File: src/rtl/ir_line_scan_pkg.sv
`default_nettype none
// ============================================================================
// Module      : ir_pkg
// Description : Shared definitions for the IR line-scan block: channel count
//               and indices, scan FSM state encoding, clog2 helper.
// Revision    : 1.0 - initial release
// ============================================================================
package ir_pkg;

  // Five receiver channels, bit 4 is the leftmost sensor
  localparam int N_CH  = 5;
  localparam int CH_L  = 4;
  localparam int CH_LC = 3;
  localparam int CH_C  = 2;
  localparam int CH_RC = 1;
  localparam int CH_R  = 0;

  // Scan sequence: dark sample, lit sample, evaluate, idle gap until the period ends
  typedef enum logic [2:0] {
    IDLE = 3'd0,
    DARK = 3'd1,
    LIT  = 3'd2,
    EVAL = 3'd3,
    GAP  = 3'd4
  } ir_state_e;

  // Number of bits needed to represent values 0..value-1
  function automatic int clog2(input int value);
    int w;
    w = 0;
    while ((1 << w) < value) begin
      w = w + 1;
    end
    return w;
  endfunction

endpackage
`default_nettype wire

File: src/rtl/ir_line_scan_sync2.sv
`default_nettype none
// ============================================================================
// Module      : ir_sync2
// Description : Parameterised-width two-flop synchronizer with asynchronous
//               active-low reset. Output lags the input by two clocks.
// Revision    : 1.0 - initial release
// ============================================================================
module ir_sync2 #(
  parameter int WIDTH = 1
) (
  input  logic             clk,
  input  logic             rst_n,
  input  logic [WIDTH-1:0] d_i,
  output logic [WIDTH-1:0] q_o
);

  logic [WIDTH-1:0] meta_q;
  logic [WIDTH-1:0] sync_q;

  // Two back-to-back flops give a metastability settling window
  always_ff @(posedge clk or negedge rst_n) begin
    if (!rst_n) begin
      meta_q <= '0;
      sync_q <= '0;
    end else begin
      meta_q <= d_i;
      sync_q <= meta_q;
    end
  end

  assign q_o = sync_q;

endmodule
`default_nettype wire

File: src/rtl/ir_line_scan.sv
`default_nettype none
// ============================================================================
// Module      : ir_line_scan
// Description : Drives the IR emitter of a five-channel line sensor, samples
//               the receivers once dark and once lit each scan, and publishes
//               ambient-rejected line flags plus an ambient-fault vector.
//               Optional macro IR_DEBOUNCE_EN adds a per-channel debounce that
//               only flips a line flag after DEB_N consecutive differing scans.
// Revision    : 1.0 - initial release
// ============================================================================
module ir_line_scan
  import ir_pkg::*;
#(
  parameter int SETTLE_CYC = 2000,
  parameter int PERIOD_CYC = 10000
`ifdef IR_DEBOUNCE_EN
  ,
  parameter int DEB_N      = 3
`endif
) (
  input  logic            clk,
  input  logic            rst_n,
  input  logic            enable,
  input  logic [N_CH-1:0] rx_i,
  output logic            emit_en,
  output logic [N_CH-1:0] line_o,
  output logic [N_CH-1:0] ambient_o,
  output logic            scan_valid
);

  localparam int PW = clog2(PERIOD_CYC);

  // Phase counter values at which each phase ends
  localparam logic [PW-1:0] C_DARK_END = PW'(SETTLE_CYC - 1);
  localparam logic [PW-1:0] C_LIT_END  = PW'(2 * SETTLE_CYC - 1);
  localparam logic [PW-1:0] C_LAST     = PW'(PERIOD_CYC - 1);

  ir_state_e       state_q;
  logic [PW-1:0]   pcnt_q;
  logic            emit_en_q;
  logic [N_CH-1:0] dark_q;
  logic [N_CH-1:0] lit_q;
  logic [N_CH-1:0] line_q;
  logic [N_CH-1:0] ambient_q;
  logic            scan_valid_q;
  logic [N_CH-1:0] rx_sync;
  logic [N_CH-1:0] line_cand;

`ifdef IR_DEBOUNCE_EN
  localparam int DW = clog2(DEB_N + 1);
  localparam logic [DW-1:0] C_DEB_LAST = DW'(DEB_N - 1);

  logic [DW-1:0] deb_cnt_q [N_CH];
`endif

  // Receiver comparators are asynchronous to clk
  ir_sync2 #(
    .WIDTH (N_CH)
  ) u_sync (
    .clk   (clk),
    .rst_n (rst_n),
    .d_i   (rx_i),
    .q_o   (rx_sync)
  );

  // A channel sees the line when it receives only with the emitter lit
  assign line_cand = lit_q & ~dark_q;

  // Scan sequencer: phase counter, emitter drive, samples and published results
  always_ff @(posedge clk or negedge rst_n) begin
    if (!rst_n) begin
      state_q      <= IDLE;
      pcnt_q       <= '0;
      emit_en_q    <= 1'b0;
      dark_q       <= '0;
      lit_q        <= '0;
      line_q       <= '0;
      ambient_q    <= '0;
      scan_valid_q <= 1'b0;
`ifdef IR_DEBOUNCE_EN
      for (int i = 0; i < N_CH; i++) begin
        deb_cnt_q[i] <= '0;
      end
`endif
    end else if (!enable && (state_q != EVAL)) begin
      // Abort: discard partial samples, keep the published flags
      state_q      <= IDLE;
      pcnt_q       <= '0;
      emit_en_q    <= 1'b0;
      dark_q       <= '0;
      lit_q        <= '0;
      scan_valid_q <= 1'b0;
    end else begin
      scan_valid_q <= 1'b0;
      case (state_q)
        IDLE: begin
          // enable is high here, so a fresh scan starts
          pcnt_q    <= '0;
          emit_en_q <= 1'b0;
          state_q   <= DARK;
        end
        DARK: begin
          pcnt_q <= pcnt_q + PW'(1);
          if (pcnt_q == C_DARK_END) begin
            dark_q    <= rx_sync;
            emit_en_q <= 1'b1;
            state_q   <= LIT;
          end
        end
        LIT: begin
          pcnt_q <= pcnt_q + PW'(1);
          if (pcnt_q == C_LIT_END) begin
            lit_q     <= rx_sync;
            emit_en_q <= 1'b0;
            state_q   <= EVAL;
          end
        end
        EVAL: begin
          // Evaluation always completes, even if enable dropped this cycle
          ambient_q    <= dark_q;
          scan_valid_q <= 1'b1;
          emit_en_q    <= 1'b0;
`ifdef IR_DEBOUNCE_EN
          for (int i = 0; i < N_CH; i++) begin
            if (line_cand[i] != line_q[i]) begin
              if (deb_cnt_q[i] == C_DEB_LAST) begin
                line_q[i]    <= line_cand[i];
                deb_cnt_q[i] <= '0;
              end else begin
                deb_cnt_q[i] <= deb_cnt_q[i] + DW'(1);
              end
            end else begin
              deb_cnt_q[i] <= '0;
            end
          end
`else
          line_q <= line_cand;
`endif
          if (enable) begin
            pcnt_q  <= pcnt_q + PW'(1);
            state_q <= GAP;
          end else begin
            pcnt_q  <= '0;
            state_q <= IDLE;
          end
        end
        GAP: begin
          if (pcnt_q == C_LAST) begin
            pcnt_q  <= '0;
            state_q <= DARK;
          end else begin
            pcnt_q <= pcnt_q + PW'(1);
          end
        end
        default: begin
          pcnt_q    <= '0;
          emit_en_q <= 1'b0;
          state_q   <= IDLE;
        end
      endcase
    end
  end

  assign emit_en    = emit_en_q;
  assign line_o     = line_q;
  assign ambient_o  = ambient_q;
  assign scan_valid = scan_valid_q;

endmodule
`default_nettype wire

File: config.mk
export PLATFORM = asap7
export DESIGN_NAME = ir_line_scan
export DESIGN_NICKNAME = d
export VERILOG_FILES = /design/src/rtl/ir_line_scan_pkg.sv /design/src/rtl/ir_line_scan_sync2.sv /design/src/rtl/ir_line_scan.sv
export SDC_FILE = /design/constraint.sdc
export NUM_CORES = 1
export LEC_CHECK = 0
export ABC_AREA = 0
export BUFFER_PORTS_ARGS = -buffer_cell BUFx4_ASAP7_75t_R
export CAP_MARGIN = 10
export CORE_MARGIN = 1
export CORE_UTILIZATION = 60
export CORNER = TC
export DETAILED_ROUTE_END_ITERATION = 16
export PLACE_DENSITY = 0.81
export SETUP_SLACK_MARGIN = 20.0
export SYNTH_ARGS = -nofsm -noshare
export SYNTH_HDL_FRONTEND = slang
export SYNTH_SLANG_ARGS = --single-unit
File: constraint.sdc
# times in ps, capacitances in fF
create_clock -name clk -period 400 [get_ports clk]
set_input_delay 60 -clock clk [delete_from_list [all_inputs] [get_ports clk]]
set_output_delay 60 -clock clk [all_outputs]
set_load 2 [all_outputs]
==> Yosys cells after proc, flatten, opt, wreduce, memory -nomap -nowiden <==
Cells that the tools add are included.
W data, S select, Z words.
{ "word_totals": {"regBits": 49, "in_bits": 8, "output_inout_bits": 12, "wordCells": 61} }
{ "classes": {"n_addsub": 1, "n_eq_ne": 12, "mux": 22, "bitwise": 3, "reduce_logical": 13} }
{ "op_table": {"columns": ["operator", "count"], "rows": [
  ["$mux W14", 3],
  ["$pmux W14 S3", 1],
  ["$mux W5", 6],
  ["$mux W3", 5],
  ["$pmux W3 S5", 1],
  ["$add A14 B1 Y14 const B", 1],
  ["$eq A14 B11 Y1 const B", 1],
  ["$eq A14 B12 Y1 const B", 1],
  ["$eq A14 B14 Y1 const B", 1],
  ["$ne A3 B3 Y1 const B", 3],
  ["$reduce_bool A2 Y1", 4],
  ["$eq A3 B2 Y1 const B", 2],
  ["$reduce_and A2 Y1", 3],
  ["$reduce_and A3 Y1", 2],
  ["$and A5 B5 Y5", 1],
  ["$mux W1", 5],
  ["$not A5 Y5", 1],
  ["$eq A3 B1 Y1 const B", 1],
  ["$eq A3 B3 Y1 const B", 1],
  ["$logic_not A3 Y1", 1],
  ["$ne A3 B2 Y1 const B", 1],
  ["$pmux W1 S3", 1],
  ["$ne A2 B2 Y1 const B", 1],
  ["$reduce_or A2 Y1", 1],
  ["3 further kinds", 3]
]} }

==> Logic depth before layout (Yosys ltp) <==
Gate-level depths: netlist of run 1.
{ "logic_depth": {"ltp_word": 4, "ltp_mapped": 7} }

==> Modules after synthesis <==
Synthesis of run 1 repeated with hierarchy kept, for this count alone.
{ "hier_totals": {"cells_unflattened": 220, "area_unflattened_um2": 33.170} }
{ "by_module_without_submodules": {"columns": ["mod", "instances", "cells_each", "area_per_inst_um2", "seq_area_each_um2"], "rows": [
  ["ir_line_scan", 1, 199, 28.606, 14.784],
  ["ir_sync2", 1, 21, 4.564, 3.791]
]} }

==> Least setup slack after synthesis of run 1 <==
Ideal clock, no wire load.
{ "synth_path": {"kind": "reg2reg", "from": "register pcnt_q[0]", "to": "register pcnt_q[10]", "setup_ps": 8.5, "t_arrival_ps": 272.6, "slack_ps": 118.9, "stages_incl_launch_ff": 7, "n_path_buf": 2, "path_cell_list": "DFFASRHQNx1 -> OR4x1 -> OR4x1 -> BUFx6f -> OA21x2 -> BUFx6f -> OA211x2"} }
{ "synth_via": {"elab_chain_cells": 4, "elab_cells_between_ends": 6, "cone_classes": "add/sub (1); eq/ne (1); mux (4)"} }
{ "synth_rtl": {"columns": ["item", "line", "rtl"], "rows": [
  ["from (decl)", "ir_line_scan.sv:39", "logic [PW-1:0] pcnt_q;"],
  ["from (signal assigned)", "ir_line_scan.sv:103", "pcnt_q <= pcnt_q + PW'(1);"],
  ["from (signal assigned)", "ir_line_scan.sv:111", "pcnt_q <= pcnt_q + PW'(1);"],
  ["from (signal assigned)", "ir_line_scan.sv:140", "pcnt_q <= pcnt_q + PW'(1);"],
  ["$add A14 B1 Y14 or $eq A14 B14 Y1 (tied branches)", null, null],
  ["$mux W14, on equally long branches", "ir_line_scan.sv:139, ir_line_scan.sv:148", null],
  ["$pmux W14 S3 *", "ir_line_scan.sv:95", "case (state_q)"],
  ["$mux W14 *", "ir_line_scan.sv:85", "end else if (!enable && (state_q != EVAL)) begin"]
]} }
Mark *: on every way between the ends. The rest lies on a longest branch, timed or not.
A chain may end at the register's enable or synchronous reset.

==> Final worst setup path of run 1 <==
{ "layout_path": {"from": "register pcnt_q[0]", "to": "register pcnt_q[12]"} }
Same word-level chain as after synthesis.

==> impl_results.md, run 1 <==
- Seq. cell area: 18.6 um^2
- Global placer's final weighted congestion: 0.538
- Hold buffer count at cts: 4
- # rows: 27
- Register area share after synthesis: 53.4%
- Setup Buffers After CTS: 0
- Largest net degree at the start of global routing: 50
- Synthesized flop and latch total: 49
- Final Hold Fails: 0
- Nets@finish: 301
- Antenna Cells: 0
- Tot GR Track Use: 8.00%
- PwrDens: 7450 nW/um^2
- Share of the synthesized area in the top cell type: 53.4%
- Grt ovf: 0
- Most frequent cells in the layout: DFFASRHQNx1 (49), TIEHIx1 (49), INVx1 (43), OA211x2 (27), BUFx4 (19)
- TritonCTS Buffers: 5
- Initial Utilization: 63.1%
- Synth area leader: DFFASRHQNx1
- Slew @ Worst Pin: 134 ps
- Unrepaired setup endpoints after global routing: false
- IO Port Bufs: 19
- First-pass GRT wire length: 926 um
- Worst R2R Start: pcnt_q[0]
- Period utilisation layout: 80.6%
- Clk slew on worst S/H paths: 47 ps
- DR WL M3: 267 um
- Worst EP required: 441 ps
- FMAX: 3100 MHz
- Root Buffer: BUFx2
- Leak: 27.9 nW
- Clk sinks: 49
- Post-route non-filler standard cell count: 348
- Clock buffer depth: 2
- Die Ht: 9.61 um
- R2R Setup Slk: 78 ps
- Post-route ant nets: 0
- Yosys warns: 1
- Final Skew: 5.89 ps
- Hold Crit Class: input pin to async pin
- Critical path fanouts, max: 15
- Fillers: 276
- Die W: 9.61 um
- H-tree depth: 2
- Multi-input logic area: 13.3 um^2
- HPWL Detailed: 386 um
- Synth top area cells: DFFASRHQNx1 (53%), OA211x2 (9.1%), INVx1 (5.4%)
- Unique cell type count in the Yosys netlist: 26
- Critical path arrival: 364 ps
- IO Pins: 20
- Routed vias/inst: 6.62
- Worst slew margin relative to its limit: 58.1%
- Post-synthesis cell count: 225
- 1st-iter DRT viols: 126
- Post-synthesis cell area: 34.8 um^2
- Worst-case reg-to-reg path depth: 4
- Routed vias: 2,303
- Core Area: 55.1 um^2
- R2R Path End: pcnt_q[12]
- Max_cap viols: 0
- CTS-repair resized insts: 0
- Final TNS setup: 0 ps
- Critical path capture point type: register
- Mean Syn Cell Area: 0.155 um^2
- Routed length on M4: 64 um
- # setup viols final: 0
- Slew Viols, Final: 0
- Wl on M2: 202 um
- Post-layout min period: 322 ps
- Drt pass-1 iters: 4
- Vias in the first global route: 2,026
- Max VDD drop: 1.90 mV
- Die area: 92.4 um^2
- CTS tree: done
- Worst hold slack: 12.2 ps
- WL per Instance: 1.58 um
- Placed Cells: 335
- CP startpoint kind: register
- Routed Wire Length: 551 um
- Clock latency on the worst-skew pair: 59 ps
- Residual DRC: 0
- Outcome: complete, no violations
- Share of layout cells above drive strength 1: 29.6%
- Area Overhead vs Synth: 16.6%
- Critical path class: register to register
## where the power goes
group	internal [W]	switching, W
Sequential	0.000117	0.0000124
Combinational	0.0000437	0.0000559
Clock	0.0000247	0.0000485
Total	0.000185	0.000117
## state kept, by name (all words and copies together) (netlist names)
register,cells
ambient_o,5
emit_en,1
line_o,5
scan_valid,1
u_sync.q_o,5
u_sync.meta_q,5
dark_q,5
state_q,3
lit_q,5
pcnt_q,14
## Yosys cell counts
library cell   n
BUFx2          8
OR4x2          4
TIEHIx1        1
OR4x1         12
OR5x1          4
XOR2x2         6
OR2x4          1
OAI21x1        6
OR3x1         11
NOR3x1         2
INVx1         43
AO31x2         1
OA21x2         8
NOR2x1         2
AO21x1         5
AND3x1         7
OA211x2       27
AND4x1         7
XNOR2x2        4
BUFx6f         2
BUFx3          1
NAND2x1       10
AND2x2         2
OA222x2        1
OR2x2          1
DFFASRHQNx1   49
## cells by family after synthesis
group                     synth area share, %
other                                   0.126
buffers and inverters                    8.18
and+or+nand+nor                          17.8
xor gates and xnor gates                 4.61
AOI/OAI and AO/OA                        15.8
DFF                                      53.4
## cell type report
cell class / count / area share [%]
clock inverters: 2 / 0.539
inverters: 43 / 4.64
repair buffers: 24 / 5.68
flip-flops and latches: 49 / 45.8
multi-input cells: 121 / 32.8
tie cells: 49 / 5.29
clock buffers: 6 / 1.33
well taps: 54 / 3.88
## critical path, stage by stage, from the launching register on
cell and delay, ps:
DFFASRHQNx1 86, OR5x1 95, OR4x1 62, XNOR2x2 33, OA211x2 26
## how the worst max path moves through the flow
stage,depth (start not counted),slack (ps),startpoint,to
after CTS,4,81,pcnt_q[0],pcnt_q[12]
after global placement,4,92,pcnt_q[0],pcnt_q[10]
after detailed placement,4,89,pcnt_q[0],pcnt_q[12]
after floorplan,6,119,pcnt_q[0],pcnt_q[10]
after global routing,4,72,pcnt_q[0],pcnt_q[12]
final,4,78,pcnt_q[0],pcnt_q[12]
## per-layer routing
layer	share of wire (%)	up-vias	GRT usage, %
M1	-	863	-
M5	2.9	0	2.48
M3	48	146	15.5
M7	0	-	0
M4	12	16	2.42
M2	37	1278	18.9
M6	0	0	0
## through the flow
step / util, % / cell area (um^2) / setup WS (ps) / total power [W]
4_1_cts: 73.4 / 40.5 / 80.5 / 0.000302
2_1_floorplan: - / 36.9 / 119 / 0.000207
5_1_grt: 73.6 / 40.5 / 72.2 / 0.000313
6_report: 73.6 / 40.5 / 77.8 / 0.000302
3_5_place_dp: 71.5 / 39.4 / 89.0 / 0.000231
3_3_place_gp: 71.5 / 39.4 / 92.4 / 0.000230
Note: power is estimated with default switching activity, not from simulation.
==> run 2: changes to the inputs <==
- ABC_AREA: 0 -> 1
- CORE_UTILIZATION: 60 -> 54
- PLACE_DENSITY: 0.81 -> 0.77
- clock period: 400 -> 285 ps (I/O delays scaled with it)
==> run 2 against run 1 <==
Compared with the run above:
- register-to-register slack worse by 53 ps
- via count down 2.6%
- critical path depth rose by 2
- cell count is 16% higher
- combinational power increased by 120%
- largest cell class unchanged
- largest power group is now combinational cells
- flip-flop and latch count is the same
- clock power rose by 34%
- sequential power rose by 55%
- first-iteration DRC count is 83% lower
- die area grew 12%
- global-route usage is 1.1 points lower
- highest routed layer unchanged
==> impl_results.md, run 2 <==
- Max_cap viols: 0
- Final TNS setup: 0 ps
- Clock latency on the worst-skew pair: 60 ps
- Unrepaired setup endpoints after global routing: true
- Critical path class: register to register
- Die W: 10.2 um
- Post-route non-filler standard cell count: 403
- Fillers: 341
- Post-layout min period: 261 ps
- FMAX: 3840 MHz
- Clock buffer depth: 2
- Synth area leader: DFFASRHQNx1
- Core Util, Final: 70.1%
- Place WS: 16.0 ps
- Clk slew on worst S/H paths: 48 ps
- Register area share after synthesis: 51.4%
- Worst EP required: 332 ps
- CTS tree: done
- PwrDens: 11,200 nW/um^2
- Max VDD drop: 3.10 mV
- Tot Pwr: 0.000519 W
- Routed vias: 2,243
- HPWL Detailed: 385 um
- Vias in the first global route: 2,150
- Unique cell type count in the Yosys netlist: 29
- Routed vias/inst: 5.57
- R2R Path End: pcnt_q[13]
- Most frequent cell after synthesis: DFFASRHQNx1
- First-pass GRT wire length: 906 um
- Initial Utilization: 54.8%
- Commonest cells in the netlist: DFFASRHQNx1 (49), INVx1 (36), NOR2x1 (29), NAND2x1 (26), OAI21x1 (14)
- Slew @ Worst Pin: 134 ps
- WL per Instance: 1.33 um
- Logic pwr share: 42.5%
- Switching share of total power: 40.5%
- Critical path fanouts, max: 4
- Grt ovf: 0
- Internal Power: 0.000309 W
- TritonCTS Buffers: 5
- Worst slew margin relative to its limit: 58.0%
- IO Pins: 20
- Global placer's final weighted congestion: 0.552
- Slew Viols, Final: 0
- Core Area: 66.0 um^2
- Final Hold Fails: 0
- Post-synthesis cell area: 36.2 um^2
- Share of layout cells above drive strength 1: 32.7%
- Placed Cells: 360
- Worst-case reg-to-reg path depth: 6
- Tot GR Track Use: 6.91%
- IO Port Bufs: 19
- Die area: 104 um^2
- Drt pass-1 iters: 3
- Area Overhead vs Synth: 28.0%
- Multi-input logic area: 15.6 um^2
- Largest net degree at the start of global routing: 50
- R2R Setup Slk: 24 ps
- Mean Syn Cell Area: 0.157 um^2
- Critical path arrival: 308 ps
- Outcome: complete, no violations
- Routed Wire Length: 535 um
- Yosys warns: 1
- Ys async rst share: 100%
- Worst R2R Start: pcnt_q[6]
- Hold Crit Class: input pin to async pin
- Synth top area cells: DFFASRHQNx1 (51%), NOR2x1 (7.0%), NAND2x1 (6.3%)
- Die Ht: 10.2 um
- Post-synthesis cell count: 230
- Synthesized flop and latch total: 49
- Final Skew: 7.48 ps
- Critical path capture point type: register
- Largest Register: pcnt_q
- Period utilisation layout: 91.5%
- 1st-iter DRT viols: 21
- Seq pwr share: 38.6%
- # setup viols final: 0
- Antenna Cells: 0
- Clk sinks: 49
- Nets@finish: 350
- Share of the synthesized area in the top cell type: 51.4%
- CP startpoint kind: register
- Ys flop type: DFFASRHQNx1
- Root Buffer: BUFx2
- Most frequent cells in the layout: DFFASRHQNx1 (49), TIEHIx1 (49), INVx1 (34), NOR2x1 (29), BUFx3 (27)
- # rows: 30
- Max reg flops: 14
- NetSw: 0.000210 W
- Clock power share: 18.9%
- H-tree depth: 2
- Residual DRC: 0
- Seq. cell area: 18.6 um^2
- Leak: 33.7 nW
- Post-route ant nets: 0
- Final WS setup: 24.3 ps
[run 2: changes by cell type after synthesis, sizes merged, moves of 4 or more]
cell and delta:
NOR2 +31, OR4 -15, AND4 -6, BUF -8
OR3 -9, OA211 -25, AND2 +4, OR5 -4
NAND2 +17, AOI21 +6, AND3 +4, OAI22 +5
OAI21 +8
[run 2: kinds of logic after synthesis]
family	share of synthesized area, %
flip-flops	51.4
AND/OR/NAND/NOR	25.4
AO/OA/AOI/OAI	13.1
XOR/XNOR	3.99
buffers and inverters	6.09
other	0.121
[run 2: area by class of cell]
| type | count | area share (%) |
|---|---|---|
| clock buffers | 5 | 0.787 |
| flip-flops and latches | 49 | 40.1 |
| repair buffers | 60 | 11.9 |
| clock inverters | 3 | 1.13 |
| inverters | 40 | 4.03 |
| tie cells | 49 | 4.63 |
| well taps | 60 | 3.78 |
| multi-input cells | 137 | 33.6 |
[run 2: worst max-delay path: stages, from the launching register on]
cell and delay, ps:
DFFASRHQNx1 76, BUFx3 30, NOR2x1 18, AND3x1 39
AND3x1 41, XOR2x2 34, NOR2x1 11
[run 2: power by group through the flow]
stage                     sequential (W)  combinational (W)  clock [W]
after floorplan                 0.000206           0.000153          0
after global placement          0.000209           0.000199          0
after detailed placement        0.000209           0.000200          0
after CTS                       0.000201           0.000216  0.0000995
after global routing            0.000202           0.000232   0.000105
final                           0.000200           0.000221  0.0000983
[run 2: per-stage QoR]
| step | cell area (um^2) | hold slack, ps |
|---|---|---|
| 2_1_floorplan | 38.3 | 21.6 |
| 3_3_place_gp | 42.1 | 46.9 |
| 3_5_place_dp | 42.1 | 47.2 |
| 4_1_cts | 44.8 | 11.5 |
| 5_1_grt | 46.3 | 9.14 |
| 6_report | 46.3 | 6.17 |
[run 2: worst max path at each step]
stage,start,to,depth (start not counted)
after floorplan,state_q[1],pcnt_q[9],7
after global placement,pcnt_q[0],dark_q[1],8
after detailed placement,pcnt_q[0],dark_q[1],8
after CTS,pcnt_q[11],lit_q[2],8
after global routing,state_q[1],pcnt_q[9],7
final,pcnt_q[6],pcnt_q[13],6
[run 2: repair_timing]
action,4_1_cts,5_1_grt
hold endpoints to repair,39,0
pin swaps,2,9
hold buffers,11,0
setup buffers,11,13
setup endpoints to repair,15,20
gates resized for setup,0,8
[run 2: layer usage]
metal	up-vias	wire [um]	global-route usage, %
M1	891	-	-
M2	1248	200	14.7
M3	90	281	14.7
M4	14	39	2.34
M5	0	13	1.93
M6	0	0	0
M7	-	0	0
